[src/rtl/op_stack_unit.sv]
// op_stack_unit: LIFO operand stack with in-place stack commands
// (PUSH/POP/DUP/SWAP) and stack-to-stack ALU ops (ADD/SUB/AND).
// Single-cycle commands commit on the acceptance edge. DUP, SWAP and the
// ALU ops latch their operands on acceptance and commit one edge later,
// in EXEC. Optional feature macro: OP_STACK_PEEK_EN adds a combinational
// peek port that reads any entry counted from the top.
module op_stack_unit #(
    parameter int WIDTH = 8,
    parameter int DEPTH = 16
) (
    input  logic                     clk,
    input  logic                     rst,
    input  logic                     cmd_valid,
    output logic                     cmd_ready,
    input  logic [2:0]               cmd_op,
    input  logic [WIDTH-1:0]         cmd_data,
    input  logic                     clr_err,
`ifdef OP_STACK_PEEK_EN
    input  logic [$clog2(DEPTH)-1:0] peek_idx,
    output logic [WIDTH-1:0]         peek_data,
`endif
    output logic [WIDTH-1:0]         tos_out,
    output logic [$clog2(DEPTH):0]   depth_out,
    output logic                     zero,
    output logic                     carry,
    output logic                     err_overflow,
    output logic                     err_underflow
);

    localparam int AW  = $clog2(DEPTH);
    localparam int SPW = AW + 1;

    localparam logic [2:0] OP_NOP  = 3'd0;
    localparam logic [2:0] OP_PUSH = 3'd1;
    localparam logic [2:0] OP_POP  = 3'd2;
    localparam logic [2:0] OP_DUP  = 3'd3;
    localparam logic [2:0] OP_SWAP = 3'd4;
    localparam logic [2:0] OP_ADD  = 3'd5;
    localparam logic [2:0] OP_SUB  = 3'd6;
    localparam logic [2:0] OP_AND  = 3'd7;

    localparam logic [0:0] ST_IDLE = 1'b0;
    localparam logic [0:0] ST_EXEC = 1'b1;

    logic [WIDTH-1:0] r_mem [DEPTH];
    logic [SPW-1:0]   r_sp;
    logic [0:0]       r_state;
    logic [2:0]       r_op;
    logic [WIDTH-1:0] r_opa;
    logic [WIDTH-1:0] r_opb;
    logic             r_carry;
    logic             r_err_ovf;
    logic             r_err_udf;

    logic             w_idle;
    logic             w_accept;
    logic             w_empty;
    logic             w_full;
    logic             w_lt2;
    logic [AW-1:0]    w_idx_sp;
    logic [AW-1:0]    w_idx_top;
    logic [AW-1:0]    w_idx_2nd;
    logic             w_push;
    logic             w_pop;
    logic             w_start_multi;
    logic             w_set_ovf;
    logic             w_set_udf;
    logic [WIDTH:0]   w_sum;
    logic [WIDTH:0]   w_diff;
    logic [WIDTH-1:0] w_alu_res;
    logic [WIDTH-1:0] w_tos;

    assign w_idle    = (r_state == ST_IDLE);
    assign w_accept  = cmd_valid && w_idle;
    assign w_empty   = (r_sp == '0);
    assign w_full    = (r_sp == SPW'(DEPTH));
    assign w_lt2     = (r_sp < SPW'(2));
    // Indices wrap modulo DEPTH; they are only used when the access is legal.
    assign w_idx_sp  = r_sp[AW-1:0];
    assign w_idx_top = r_sp[AW-1:0] - AW'(1);
    assign w_idx_2nd = r_sp[AW-1:0] - AW'(2);

    // Decode the accepted command into its legal action or an error flag.
    always_comb begin
        w_push        = 1'b0;
        w_pop         = 1'b0;
        w_start_multi = 1'b0;
        w_set_ovf     = 1'b0;
        w_set_udf     = 1'b0;
        if (w_accept) begin
            case (cmd_op)
                OP_PUSH: begin
                    if (w_full) w_set_ovf = 1'b1;
                    else        w_push    = 1'b1;
                end
                OP_POP: begin
                    if (w_empty) w_set_udf = 1'b1;
                    else         w_pop     = 1'b1;
                end
                OP_DUP: begin
                    // Underflow takes precedence over overflow.
                    if (w_empty)     w_set_udf     = 1'b1;
                    else if (w_full) w_set_ovf     = 1'b1;
                    else             w_start_multi = 1'b1;
                end
                OP_SWAP, OP_ADD, OP_SUB, OP_AND: begin
                    if (w_lt2) w_set_udf     = 1'b1;
                    else       w_start_multi = 1'b1;
                end
                default: ;
            endcase
        end
    end

    // ALU on the latched operands; bit WIDTH of the difference is the borrow.
    assign w_sum  = {1'b0, r_opa} + {1'b0, r_opb};
    assign w_diff = {1'b0, r_opa} - {1'b0, r_opb};

    // Select the EXEC result written back to the second entry.
    always_comb begin
        case (r_op)
            OP_ADD:  w_alu_res = w_sum[WIDTH-1:0];
            OP_SUB:  w_alu_res = w_diff[WIDTH-1:0];
            default: w_alu_res = r_opa & r_opb;
        endcase
    end

    // Control state: FSM, stack pointer, operand latches, carry, error flags.
    always_ff @(posedge clk or posedge rst) begin
        if (rst) begin
            r_state   <= ST_IDLE;
            r_sp      <= '0;
            r_op      <= OP_NOP;
            r_opa     <= '0;
            r_opb     <= '0;
            r_carry   <= 1'b0;
            r_err_ovf <= 1'b0;
            r_err_udf <= 1'b0;
        end else begin
            // Sticky flags: a new error wins over a simultaneous clear.
            r_err_ovf <= w_set_ovf | (r_err_ovf & ~clr_err);
            r_err_udf <= w_set_udf | (r_err_udf & ~clr_err);
            if (r_state == ST_IDLE) begin
                if (w_push) r_sp <= r_sp + SPW'(1);
                if (w_pop)  r_sp <= r_sp - SPW'(1);
                if (w_start_multi) begin
                    r_op    <= cmd_op;
                    r_opa   <= r_mem[w_idx_2nd];
                    r_opb   <= r_mem[w_idx_top];
                    r_state <= ST_EXEC;
                end
            end else begin
                case (r_op)
                    OP_DUP: r_sp <= r_sp + SPW'(1);
                    OP_ADD: begin
                        r_sp    <= r_sp - SPW'(1);
                        r_carry <= w_sum[WIDTH];
                    end
                    OP_SUB: begin
                        r_sp    <= r_sp - SPW'(1);
                        r_carry <= w_diff[WIDTH];
                    end
                    OP_AND: r_sp <= r_sp - SPW'(1);
                    default: ;
                endcase
                r_state <= ST_IDLE;
            end
        end
    end

    // Entry storage: PUSH writes in IDLE, multi-cycle ops write back in EXEC.
    always_ff @(posedge clk) begin
        if (!rst) begin
            if (w_push) r_mem[w_idx_sp] <= cmd_data;
            if (r_state == ST_EXEC) begin
                case (r_op)
                    OP_DUP: r_mem[w_idx_sp] <= r_opb;
                    OP_SWAP: begin
                        r_mem[w_idx_2nd] <= r_opb;
                        r_mem[w_idx_top] <= r_opa;
                    end
                    OP_ADD, OP_SUB, OP_AND: r_mem[w_idx_2nd] <= w_alu_res;
                    default: ;
                endcase
            end
        end
    end

    assign w_tos         = w_empty ? '0 : r_mem[w_idx_top];
    assign tos_out       = w_tos;
    assign depth_out     = r_sp;
    assign zero          = (w_tos == '0);
    assign carry         = r_carry;
    assign err_overflow  = r_err_ovf;
    assign err_underflow = r_err_udf;
    assign cmd_ready     = w_idle;

`ifdef OP_STACK_PEEK_EN
    logic [AW-1:0] w_peek_pos;
    assign w_peek_pos = r_sp[AW-1:0] - AW'(1) - peek_idx;
    assign peek_data  = ({1'b0, peek_idx} >= r_sp) ? '0 : r_mem[w_peek_pos];
`endif

endmodule

[config.mk]
export PLATFORM = asap7
export DESIGN_NAME = op_stack_unit
export DESIGN_NICKNAME = d
export VERILOG_FILES = /design/src/rtl/op_stack_unit.sv
export SDC_FILE = /design/constraint.sdc
export NUM_CORES = 1
export LEC_CHECK = 0
export BUFFER_PORTS_ARGS = -buffer_cell BUFx2_ASAP7_75t_R
export CELL_PAD_IN_SITES_DETAIL_PLACEMENT = 1
export CELL_PAD_IN_SITES_GLOBAL_PLACEMENT = 1
export CORE_MARGIN = 1.2
export CORE_UTILIZATION = 51
export CORNER = TC
export CTS_CLUSTER_SIZE = 14
export DETAILED_ROUTE_END_ITERATION = 10
export MAX_ROUTING_LAYER = M5
export PLACE_DENSITY = 0.85
export SLEW_MARGIN = 20
export SYNTH_ARGS = -nofsm -noshare
export SYNTH_HDL_FRONTEND = slang
export SYNTH_SLANG_ARGS = --single-unit
[constraint.sdc]
# times in ps, capacitances in fF
create_clock -name clk -period 570 [get_ports clk]
set_input_delay 142.5 -clock clk [delete_from_list [all_inputs] [get_ports clk]]
set_output_delay 142.5 -clock clk [all_outputs]
set_load 3 [all_outputs]
# Yosys cells after proc, flatten, opt, wreduce, memory -nomap -nowiden
# Memory sizes are Yosys's and may differ from the RTL's. A register that Yosys moved wholly into a read port is not among the register bits.
# Cells that the tools add are included.
totals:
  input_bits: 15
  n_memories: 1
  wordCells: 97
  register_bits: 20
  mem_bits_rw: 128
  output_inout_bits: 18
mem_list:
  columns: ["memory", "depth", "word_bits", "rd", "rd_ports_with_merged_regs", "write_ports", "line_no", "text"]
  rows:
  - ["r_mem", 16, 8, 2, 1, 2, "45", "logic [WIDTH-1:0] r_mem [DEPTH];"]
op_classes:
  addsub: 6
  eq_ne: 14
  n_lt_le_gt_ge: 1
  bitwise_logic: 9
  mux: 47
  n_reduce_logical: 12
op_table:
  columns: ["operator", "n"]
  rows:
  - ["2-to-1 mux 1 bit", 33]
  - ["2-to-1 mux 8 bit", 4]
  - ["equality test 3 bit, second input constant", 8]
  - ["one-hot mux 8 bit (2 select lines)", 1]
  - ["2-to-1 mux 5 bit", 3]
  - ["one-hot mux 5 bit (2 select lines)", 1]
  - ["adder 8 x 8 -> 9 bit", 1]
  - ["equality test 3 x 2 -> 1 bit, second input constant", 3]
  - ["subtractor 8 x 8 -> 9 bit", 1]
  - ["bitwise AND 8 bit", 1]
  - ["zero test 8 bit", 1]
  - ["one-hot mux 1 bit (2 select lines)", 4]
  - ["OR reduction 8 bit", 1]
  - ["AND reduction 2 bit", 3]
  - ["adder 5 x 1 -> 5 bit, second input constant", 1]
  - ["equality test 5 bit, second input constant", 1]
  - ["zero test 5 bit", 1]
  - ["less-than comparator 5 x 2 -> 1 bit, second input constant", 1]
  - ["subtractor 5 x 1 -> 5 bit, second input constant", 1]
  - ["2-to-1 mux 4 bit", 1]
  - ["bitwise OR 1 bit", 4]
  - ["OR reduction 4 bit", 1]
  - ["subtractor 4 x 1 -> 4 bit, second input constant", 1]
  - ["subtractor 4 x 2 -> 4 bit, second input constant", 1]
  - ["9 further kinds", 11]

# Logic depth before layout (Yosys ltp)
# Gate-level depths: netlist of the first run.
depth:
  depth_word: 9
  depth_mapped: 13

# Least setup slack after synthesis of the first run
# Ideal clock, no wire load.
synth_timing:
  path_type: "register to output"
  from: "reg r_sp[1] (netlist: depth_out[1])"
  to: "out zero"
  required_ps: 427.5
  path_stages_with_launch: 10
  slack_ps: 88.6
  t_arrival_ps: 338.9
  cell_sequence: "DFFASRHQNx1 BUFx3 BUFx2 BUFx2 OA211x2 OR3x1 AND3x1 AO21x1 OR4x1 AOI21x1"
synth_between:
  elab_chain_len: 4
  elab_cells_between_ends: 5
  classes_between: "add/sub: 1; mux: 1; reduce/logical: 2; memory: 1"
synth_lines:
  columns: ["element", "line_no", "text"]
  rows:
  - ["from (decl)", "46", "logic [SPW-1:0] r_sp;"]
  - ["from (signal assigned)", "144", "if (w_push) r_sp <= r_sp + SPW'(1);"]
  - ["from (signal assigned)", "145", "if (w_pop) r_sp <= r_sp - SPW'(1);"]
  - ["from (signal assigned)", "154", "OP_DUP: r_sp <= r_sp + SPW'(1);"]
  - ["subtractor 4 x 1 -> 4 bit", "80", "assign w_idx_top = r_sp[AW-1:0] - AW'(1);"]
  - ["memory read (16 x 8 bit)", null, null]
  - ["2-to-1 mux 8 bit (*)", "189", "assign w_tos = w_empty ? '0 : r_mem[w_idx_top];"]
  - ["zero test 8 bit (*)", "192", "assign zero = (w_tos == '0);"]
  - ["to (decl)", "24", "output logic zero,"]
# Mark *: on every way between the ends. The rest lies on a longest branch, timed or not.

# Worst setup path after layout of the first run
# Same ends and word-level chain as after synthesis.

==> results of run 1 <==
-- per-layer routing --
| layer | track usage | vias to the layer above |
|---|---|---|
| M1 | - | 4566 |
| M2 | 0.341 | 7419 |
| M3 | 0.289 | 1198 |
| M4 | 0.0424 | 110 |
| M5 | 0.0309 | 0 |
| M6 | - | 0 |
| M7 | - | - |
-- layout make-up --
type	instances	area, um^2	share of cell area
Multi-Input combinational cell	883	97.1	0.568
Tap cell	128	3.73	0.0219
Sequential cell	156	47.9	0.281
Clock inverter	12	2.58	0.0151
Clock buffer	20	4.45	0.0260
Tie cell	28	1.22	0.00717
Timing Repair Buffer	92	9.05	0.0530
Inverter	100	4.74	0.0277
-- cell families after synthesis --
group,synth area share
xor+xnor,0.0304
fa+ha+maj,0.0150
compound gates,0.383
simple gates,0.182
flops,0.301
other cells,0.000275
buf+inv,0.0877
-- timing repair --
item | in CTS | in global routing
gates cloned | 2 | 6
setup endpoints to repair | 7 | 5
pin swaps | 3 | 6
resized for setup | 14 | 17
setup buffers | 13 | 4
-- state kept, by name, summed over array words and instances (netlist names) --
register	flops
r_mem	128
r_opa	8
r_opb	8
depth_out	5
r_op	3
carry	1
err_overflow	1
err_underflow	1
r_state	1
-- path summary, 6_finish.rpt --
path | slack, ps | cells after the start | endpoint | startpoint
max | -34 | 10 | zero | depth_out[1]
min | 54 | 1 | r_mem[2][7] | r_mem[2][7]
max reg2reg | 74 | 12 | r_mem[5][7] | r_opa[0]
min reg2reg | 54 | 1 | r_mem[2][7] | r_mem[2][7]
max in group asynchronous | 389 | 2 | r_opb[6] | rst
min in group asynchronous | 129 | 2 | r_op[2] | rst
-- synth_stat cells, types with 2 or more instances --
master         n
DFFASRHQNx1   28
AND2x2        64
OA21x2        75
OA22x2         5
AND4x2         4
AO221x2        2
OA222x2       14
AO22x1        45
OAI22x1       31
OR5x1          2
BUFx6f        16
XNOR2x2       21
AO21x1       109
DFFHQNx1     128
OR3x1         32
NAND3x1        4
INVx2          6
AND4x1         3
XNOR2x1        2
INVx1         94
AO21x2        11
AND3x4         3
FAx1           4
XOR2x2         7
OA211x2       76
MAJx2         12
AOI21x1       71
OR3x2          2
OA33x2         2
OR2x2         22
BUFx2         68
OR4x1          8
NOR2x1        32
OAI21x1       13
AND3x1        35
AO221x1       23
NOR2x2         9
AO32x1        39
AOI22x1        8
NAND2x1       86
BUFx3         22
-- power breakdown --
group | switching (mW) | total [mW] | internal (mW)
Clock | 0.154 | 0.334 | 0.180
Sequential | 0.186 | 0.774 | 0.588
Combinational | 0.892 | 1.75 | 0.858
-- metrics by stage --
step                worst slack (ps)   util  hold WS, ps
floorplan                       88.6      -         51.5
global placement                40.9  0.527         52.9
detailed placement              37.5  0.527         53.7
CTS                            -32.0  0.557         53.6
global route                   -45.6  0.562         55.0
finish                         -33.9  0.562         53.7
==> metrics, run 1 <==
crit-path max FO=20; CTS max path bufs=2; cell taking the most area after synthesis=DFFHQNx1; status=finished, violations left; YS warnings=1; commonest non-fill, non-tap cells in the layout=128 x DFFHQNx1, 109 x AO21x1, 94 x INVx1; critical-path cell list=INVx1, BUFx10, OA211x2, OR3x1, OA211x2, AO21x1, AND2x2, OR4x1, AOI21x1, BUFx3; CTS buffer count=17; clock-pin slew on the worst setup and hold paths=20 ps; Cell Area, Placed=160 um^2; worst-margin pin slew=250 ps; final setup vio count=1; Async S/R FF share, synth=0.179; clk root buf=BUFx4; cell repeated most along the worst path=OA211x2; Initial Utilization=0.523; slowest stage delay, CP=73 ps; commonest non-fill, non-tap cell in the layout=DFFHQNx1; I/O Pins=33; top cells by area, synth=DFFHQNx1 23%, DFFASRHQNx1 6.7%, AO21x1 6.0%; H-tree depth=4; worst skew pair latency=92 ps; WL/cell=3.55 um; max_slew headroom=0.219; Vias/cell=9.37; hold crit path type=flip-flop to flip-flop; Final Cell Area=171 um^2; Seq/Total Area, Yosys=0.301; Core ar.=304 um^2; failing checks=setup timing; CP top delay family=compound AO/OA/AOI/OAI gates; Worst Setup Start Kind=flip-flop; final std cells w/o fill=1419; Placed Cells=1363; TritonCTS clock tree=built; Total GRT Usage=0.188; Worst VDD drop=4620 uV; hpwl dp=3440 um; hold-fix buffer count after cts=0; WP buf/inv=3; Power Total=2.86 mW; first-pass GRT wire length=7150 um; post-synthesis cell area=159 um^2; Tmin final=604 ps; critical path arrival=461 ps; ANT nets after route=0; Clock Sinks=156; Layout fillers=2133; 1st-pass router iterations=4; Fin Clk Skew=9.22 ps; layout cell share with drive strength beyond 1=0.361; antenna cell count=0; fin crit share=1.06; largest net degree at the start of global routing=44; Layout area overhead=7.43%; Hold Vio Cnt, Final=0; Routed WL=5030 um; crit path kind=flip-flop to primary output; Die Span X=20.1 um; Site Rows=64; Yosys cell types=50; Setup crit end kind=primary output; Max Fclk=1660 MHz; top layer used by detailed routing=M5; average size of a mapped cell=0.128 um^2; Synth top area share=0.235; Max Slew Vio Count=0; CP max stage cell=DFFASRHQNx1; Worst Path Required=428 ps; GPL Wtd Cong=0.727; static leakage=143 nW; global route overflow=0; die area=402 um^2; post-route DRC violation count=0; vias post-DR=13300; Nets=1297; Syn Inst Count=1247; RSZ-0062 raised after global routing=yes; M3 WL=2430 um; Synth Flop Type=DFFHQNx1; setup ws final=-33.9 ps; M4 wire length=741 um; Synth Register Bits=156; wire length on M2=1730 um; pwr dens=16700 mW/mm^2; initial DRC count=474; Max-Cap Viols=0; vias in the first global route=11400; Die H=20.1 um; final setup TNS=-33.9 ps; port bufs=32
Note: power is estimated with default switching activity, not from simulation.
==> inputs of run 2 (changes only) <==
--- a/config.mk
+++ b/config.mk
@@ -15,6 +15,7 @@
 export DETAILED_ROUTE_END_ITERATION = 10
 export MAX_ROUTING_LAYER = M5
 export PLACE_DENSITY = 0.85
+export RECOVER_POWER = 100
 export SLEW_MARGIN = 20
 export SYNTH_ARGS = -nofsm -noshare
 export SYNTH_HDL_FRONTEND = slang
==> run 2 against run 1 <==
Against the previous run:
- the flow still finishes with violations (setup timing)
- flip-flop and latch count did not move
- count of clock-buffer cells in the layout did not move
- clock power is essentially flat
- register-to-register slack is essentially flat
- largest power group unchanged
- clock skew is essentially flat
- final cell count unchanged
- largest cell class unchanged
- die area unchanged
- maximum frequency about the same
- first-iteration DRC count is the same
- critical endpoint unchanged
- highest routed layer unchanged
==> metrics, run 2 (synthesis gave the netlist of run 1 again) <==
cell repeated most along the worst path=OA211x2; post-route DRC violation count=0 (unchanged); CTS max path bufs=2 (unchanged); fin crit share=1.06 (about the same); vias in the first global route=11400 (unchanged); Routed WL=5040 um (about the same); vias post-DR=13300 (+0.015%); Setup crit end kind=primary output; HP Start=r_mem[2][7]; startpoint of the worst register-to-register path=r_opa[0]; Biggest register=r_mem; clk root buf=BUFx4; Fin Clk Skew=9.22 ps (-0.0000200 ps); Worst Path Required=428 ps (about the same); GPL Wtd Cong=0.727 (unchanged); first-pass GRT wire length=7150 um (unchanged); Initial Utilization=0.523 (unchanged); Power Total=2.86 mW (about the same); WP buf/inv=3 (unchanged); H-tree depth=4 (unchanged); Hold Vio Cnt, Final=0 (unchanged); critical path arrival=461 ps (about the same); max_slew headroom=0.219 (about the same); top flop regs=r_mem: 128 flops, r_opa: 8 flops, r_opb: 8 flops; setup ws final=-33.9 ps (-0.00270 ps); global route overflow=0 (unchanged); worst-margin pin slew=250 ps (-0.000999 ps); die area=402 um^2 (unchanged); Die H=20.1 um (unchanged); pwr dens=16700 mW/mm^2 (about the same); R2R cell count=12 (unchanged); CP top delay family=compound AO/OA/AOI/OAI gates; hold-fix buffer count after cts=0 (unchanged); Vias/cell=9.37 (about the same); CTS buffer count=17 (unchanged); status=finished, violations left; port bufs=32 (unchanged); failing checks=setup timing; crit path kind=flip-flop to primary output; final setup vio count=1 (unchanged); Worst VDD drop=4620 uV (about the same); Tmin final=604 ps (+0.00270 ps); Max-Cap Viols=0 (unchanged); I/O Pins=33 (unchanged); Clock Sinks=156 (unchanged); hold endpoint=r_mem[2][7]; WL/cell=3.55 um (about the same); initial DRC count=474 (unchanged); Hold Path Depth=1 (unchanged); Total GRT Usage=0.188 (unchanged); crit-path max FO=20 (unchanged); ANT nets after route=0 (unchanged); Max Fclk=1660 MHz (about the same); Site Rows=64 (unchanged); static leakage=143 nW (unchanged); Max Slew Vio Count=0 (unchanged); largest net degree at the start of global routing=44 (unchanged); max reg flops=128 (unchanged); CP max stage cell=DFFASRHQNx1; Final Cell Area=171 um^2 (unchanged); reg2reg setup slack=74 ps (about the same); TritonCTS clock tree=built; worst skew pair latency=92 ps (about the same); Reg2Reg Capture Point=r_mem[5][7]; Layout fillers=2133 (unchanged); RSZ-0062 raised after global routing=yes; critical-path cell list=INVx1, BUFx10, OA211x2, OR3x1, OA211x2, AO21x1, AND2x2, OR4x1, AOI21x1, BUFx3; Nets=1297 (unchanged); layout cell share with drive strength beyond 1=0.361 (unchanged); Die Span X=20.1 um (unchanged); Worst Setup Start Kind=flip-flop; antenna cell count=0 (unchanged); clock-pin slew on the worst setup and hold paths=20 ps (about the same); slowest stage delay, CP=73 ps (about the same); hpwl dp=3440 um (unchanged); Layout area overhead=7.43% (unchanged); commonest non-fill, non-tap cells in the layout=128 x DFFHQNx1, 109 x AO21x1, 94 x INVx1; Core ar.=304 um^2 (unchanged); Worst Setup SP=depth_out[1]; hold crit path type=flip-flop to flip-flop; commonest non-fill, non-tap cell in the layout=DFFHQNx1; 1st-pass router iterations=4 (unchanged); Cell Area, Placed=160 um^2 (unchanged)
[run 2: cell counts in the layout (fill, tap and decap cells not counted)]
Identical to the previous run, type by type.
[run 2: layout make-up]
type | count | area, um^2 | area share
clock inverters | 12 | 2.58 | 0.0151
inverters | 100 | 4.74 | 0.0277
flip-flops and latches | 156 | 47.9 | 0.281
repair buffers | 92 | 9.05 | 0.0530
well taps | 128 | 3.73 | 0.0219
clock buffers | 20 | 4.45 | 0.0260
tie cells | 28 | 1.22 | 0.00717
multi-input cells | 883 | 97.1 | 0.568
[run 2: per-stage QoR]
stage	hold WS, ps	std cells	setup TNS, ps	worst slack (ps)	utilization
4_1_cts	53.6	1410	-32.0	-32.0	0.557
6_report	53.7	1419	-33.9	-33.9	0.562
5_1_grt	55.0	1419	-65.5	-45.6	0.562
3_3_place_gp	52.9	1363	0	40.9	0.527
3_5_place_dp	53.7	1363	0	37.5	0.527
2_1_floorplan	51.5	1274	0	88.6	-
[run 2: timing repair]
item	4_1_cts	5_1_grt
gates resized for setup	14	17
gates cloned	2	6
setup buffers	13	4
endpoints found under the setup margin	7	5
pin swaps	3	6
hold endpoints to repair	0	0
[run 2: power by group]
part / switching, mW / internal, mW / total [mW]
Combinational: 0.892 / 0.858 / 1.75
Clock: 0.154 / 0.180 / 0.334
Sequential: 0.186 / 0.588 / 0.774
[run 2: worst register-to-register path: stages (launching register included)]
cell and delay [ps]:
DFFASRHQNx1 63, OR2x2 31, MAJx2 30, MAJx2 32
MAJx2 30, MAJx2 32, MAJx2 30, MAJx2 31
FAx1 47, AOI22x1 21, OA211x2 65, AO32x1 58
AOI21x1 14
[run 2: worst max-delay path by stage]
stage               slack, ps    to  cells after the start
finish                    -34  zero                     10
global route              -46  zero                     10
CTS                       -32  zero                     11
detailed placement         37  zero                      9
global placement           41  zero                      9
floorplan                  89  zero                      9
[run 2: routing by layer]
metal | wire length (um) | vias up | GRT usage
M1 | - | 4566 | -
M2 | 1730 | 7426 | 0.341
M3 | 2430 | 1193 | 0.289
M4 | 737 | 110 | 0.0424
M5 | 138 | 0 | 0.0309
M6 | 0 | 0 | -
M7 | 0 | - | -
==> inputs of run 3 (changes only) <==
--- a/config.mk
+++ b/config.mk
@@ -9,12 +9,12 @@
 export CELL_PAD_IN_SITES_DETAIL_PLACEMENT = 1
 export CELL_PAD_IN_SITES_GLOBAL_PLACEMENT = 1
 export CORE_MARGIN = 1.2
-export CORE_UTILIZATION = 51
+export CORE_UTILIZATION = 55
 export CORNER = TC
 export CTS_CLUSTER_SIZE = 14
 export DETAILED_ROUTE_END_ITERATION = 10
 export MAX_ROUTING_LAYER = M5
-export PLACE_DENSITY = 0.85
+export PLACE_DENSITY = 0.9
 export RECOVER_POWER = 100
 export SLEW_MARGIN = 20
 export SYNTH_ARGS = -nofsm -noshare
==> constraint.sdc (replaced) <==
# times in ps, capacitances in fF
create_clock -name clk -period 710 [get_ports clk]
set_input_delay 177.5 -clock clk [delete_from_list [all_inputs] [get_ports clk]]
set_output_delay 177.5 -clock clk [all_outputs]
set_load 3 [all_outputs]
==> run 3 against run 2 <==
Against the previous run:
- the run now ends clean
- count of clock-buffer cells in the layout grew 1
- critical endpoint unchanged
- clock skew grew 1.1 ps
- critical path depth is the same
- via count shrank 4.1%
- power shrank 23%
- sequential share of layout area grew 1.0 points
- flip-flop and latch count is the same
- setup slack gained 48 ps
- combinational power shrank 26%
- clock power shrank 24%
- cell area shrank 3.6%
==> metrics, run 3 (synthesis gave the netlist of run 1 again) <==
status=complete, no violations; max_slew headroom=0.257 (+0.0380); Nets=1259 (-2.9%); hold-fix buffer count after cts=0 (unchanged); Power Total=2.19 mW (-23%); Setup crit end kind=primary output; Routed WL=4770 um (-5.3%); GPL Wtd Cong=0.695 (-4.3%); Max Fclk=1440 MHz; global route overflow=0 (unchanged); Biggest register=r_mem; initial DRC count=512 (+8.0%); Clock Sinks=156 (unchanged); clk root buf=BUFx4; first-pass GRT wire length=6910 um (-3.3%); final setup vio count=0 (-1); Hold Vio Cnt, Final=0 (unchanged); top flop regs=r_mem: 128 flops, r_opa: 8 flops, r_opb: 8 flops; area of the multi-input gates=96.6 um^2 (-0.56%); hold crit path type=flip-flop to flip-flop; Worst Setup Start Kind=flip-flop; crit path kind=flip-flop to primary output; 1st-pass router iterations=4 (unchanged); vias post-DR=12800 (-4.1%); R2R cell count=9 (-3); largest net degree at the start of global routing=71 (+61%); I/O Pins=33 (unchanged); Placed Cells=1341 (-1.6%); Worst Path Required=533 ps (+105 ps); Hold Path Depth=1 (unchanged); Layout area overhead=3.57%; hold endpoint=r_mem[10][7]; final std cells w/o fill=1377 (-3.0%); post-route DRC violation count=0 (unchanged); Total GRT Usage=0.193 (+0.00477); setup ws final=13.9 ps (+47.9 ps); fin crit share=0.980; Layout fillers=2002 (-6.1%); worst skew pair latency=91 ps (about the same); Core ar.=284 um^2 (-6.7%); max reg flops=128 (unchanged); reg2reg setup slack=134 ps (+60 ps); Reg area=47.9 um^2 (unchanged); worst-margin pin slew=238 ps (-12.2 ps); CTS buffer count=17 (unchanged); CP top delay family=simple AND/OR/NAND/NOR gates; layout cell share with drive strength beyond 1=0.332 (-0.0290); port bufs=32 (unchanged); antenna cell count=0 (unchanged); TritonCTS clock tree=built; vias in the first global route=11300 (-0.40%); critical-path cell list=BUFx3, NAND2x1, OA211x2, OR3x1, AND3x1, AO21x1, AND2x2, OR4x1, AOI21x1, BUFx2; WP buf/inv=2 (-1); HP Start=r_mem[10][7]; hpwl dp=3220 um (-6.5%); Site Rows=62 (-3.1%); Die Span X=19.4 um (-3.3%); pwr dens=13300 mW/mm^2 (-21%); Vias/cell=9.26 (-1.2%); Worst VDD drop=3940 uV (-15%); Max Slew Vio Count=0 (unchanged); CTS resizes=0 (-14); Reg2Reg Capture Point=r_opa[6]; critical path arrival=519 ps (+57 ps); crit-path max FO=52 (+160%); clock-pin slew on the worst setup and hold paths=21 ps (about the same); dpl ws=113 ps (+75.8 ps); CP max stage cell=DFFASRHQNx1; ANT nets after route=0 (unchanged); Tmin final=696 ps; Fin Clk Skew=10.3 ps (+1.11 ps); Max-Cap Viols=0 (unchanged); H-tree depth=4 (unchanged); static leakage=134 nW (-5.9%); slowest stage delay, CP=94 ps (+21 ps); startpoint of the worst register-to-register path=depth_out[0]; RSZ-0062 raised after global routing=no; Die H=19.4 um (-3.3%); CTS max path bufs=2 (unchanged); WL/cell=3.46 um (-2.4%); commonest non-fill, non-tap cell in the layout=DFFHQNx1; Initial Utilization=0.560 (+0.0375); final setup TNS=0 ps (+33.9 ps); die area=376 um^2 (-6.4%); commonest non-fill, non-tap cells in the layout=128 x DFFHQNx1, 109 x AO21x1, 96 x INVx1
## run 3: cell types whose count changed in the layout (fill, tap and decap cells not counted), moves of 3 or more
cell,previous run,this run
BUFx12f,3,0
NOR2x1,32,37
BUFx3,41,15
BUFx2,31,36
NOR2x2,9,4
BUFx4f,6,0
## run 3: how the worst max path moves through the flow
stage | depth (start not counted) | slack (ps) | to | start
5_1_grt | 10 | 3 | zero | depth_out[0]
2_1_floorplan | 9 | 194 | zero | depth_out[1]
3_3_place_gp | 10 | 115 | zero | depth_out[1]
4_1_cts | 10 | 16 | zero | depth_out[1]
3_5_place_dp | 10 | 113 | zero | depth_out[1]
6_report | 10 | 14 | zero | depth_out[0]
## run 3: layout make-up
| cell class | instances | share of cell area |
|---|---|---|
| Clock inverter | 11 | 0.0134 |
| Inverter | 100 | 0.0269 |
| Clock buffer | 21 | 0.0259 |
| Sequential cell | 156 | 0.291 |
| Tap cell | 124 | 0.0220 |
| Multi-Input combinational cell | 883 | 0.586 |
| Timing Repair Buffer | 54 | 0.0270 |
| Tie cell | 28 | 0.00744 |
## run 3: timing repair
item                                   CTS  global route
setup endpoints to repair                0             1
endpoints found under the hold margin    0             0
setup buffers                            0             2
## run 3: stage by stage
step           utilization  cell area, um^2  hold slack [ps]
2_1_floorplan            -              160             51.5
3_5_place_dp         0.558              158             53.5
5_1_grt              0.580              165             54.6
3_3_place_gp         0.558              158             52.9
6_report             0.580              165             53.9
4_1_cts              0.581              165             53.5
## run 3: layer usage
metal / up-vias / track usage / wire [um] / part of all wire
M1: 4491 / - / - / -
M2: 7155 / 0.336 / 1600 / 0.34
M3: 1046 / 0.322 / 2480 / 0.52
M4: 58 / 0.0338 / 608 / 0.13
M5: 0 / 0.0228 / 76 / 0.016
M6: 0 / - / 0 / 0
M7: - / - / 0 / 0
## run 3: report_power, final
part / switching [mW] / internal (mW) / total [mW]
Clock: 0.120 / 0.134 / 0.254
Sequential: 0.170 / 0.472 / 0.642
Combinational: 0.664 / 0.628 / 1.29
Total: 0.953 / 1.23 / 2.19
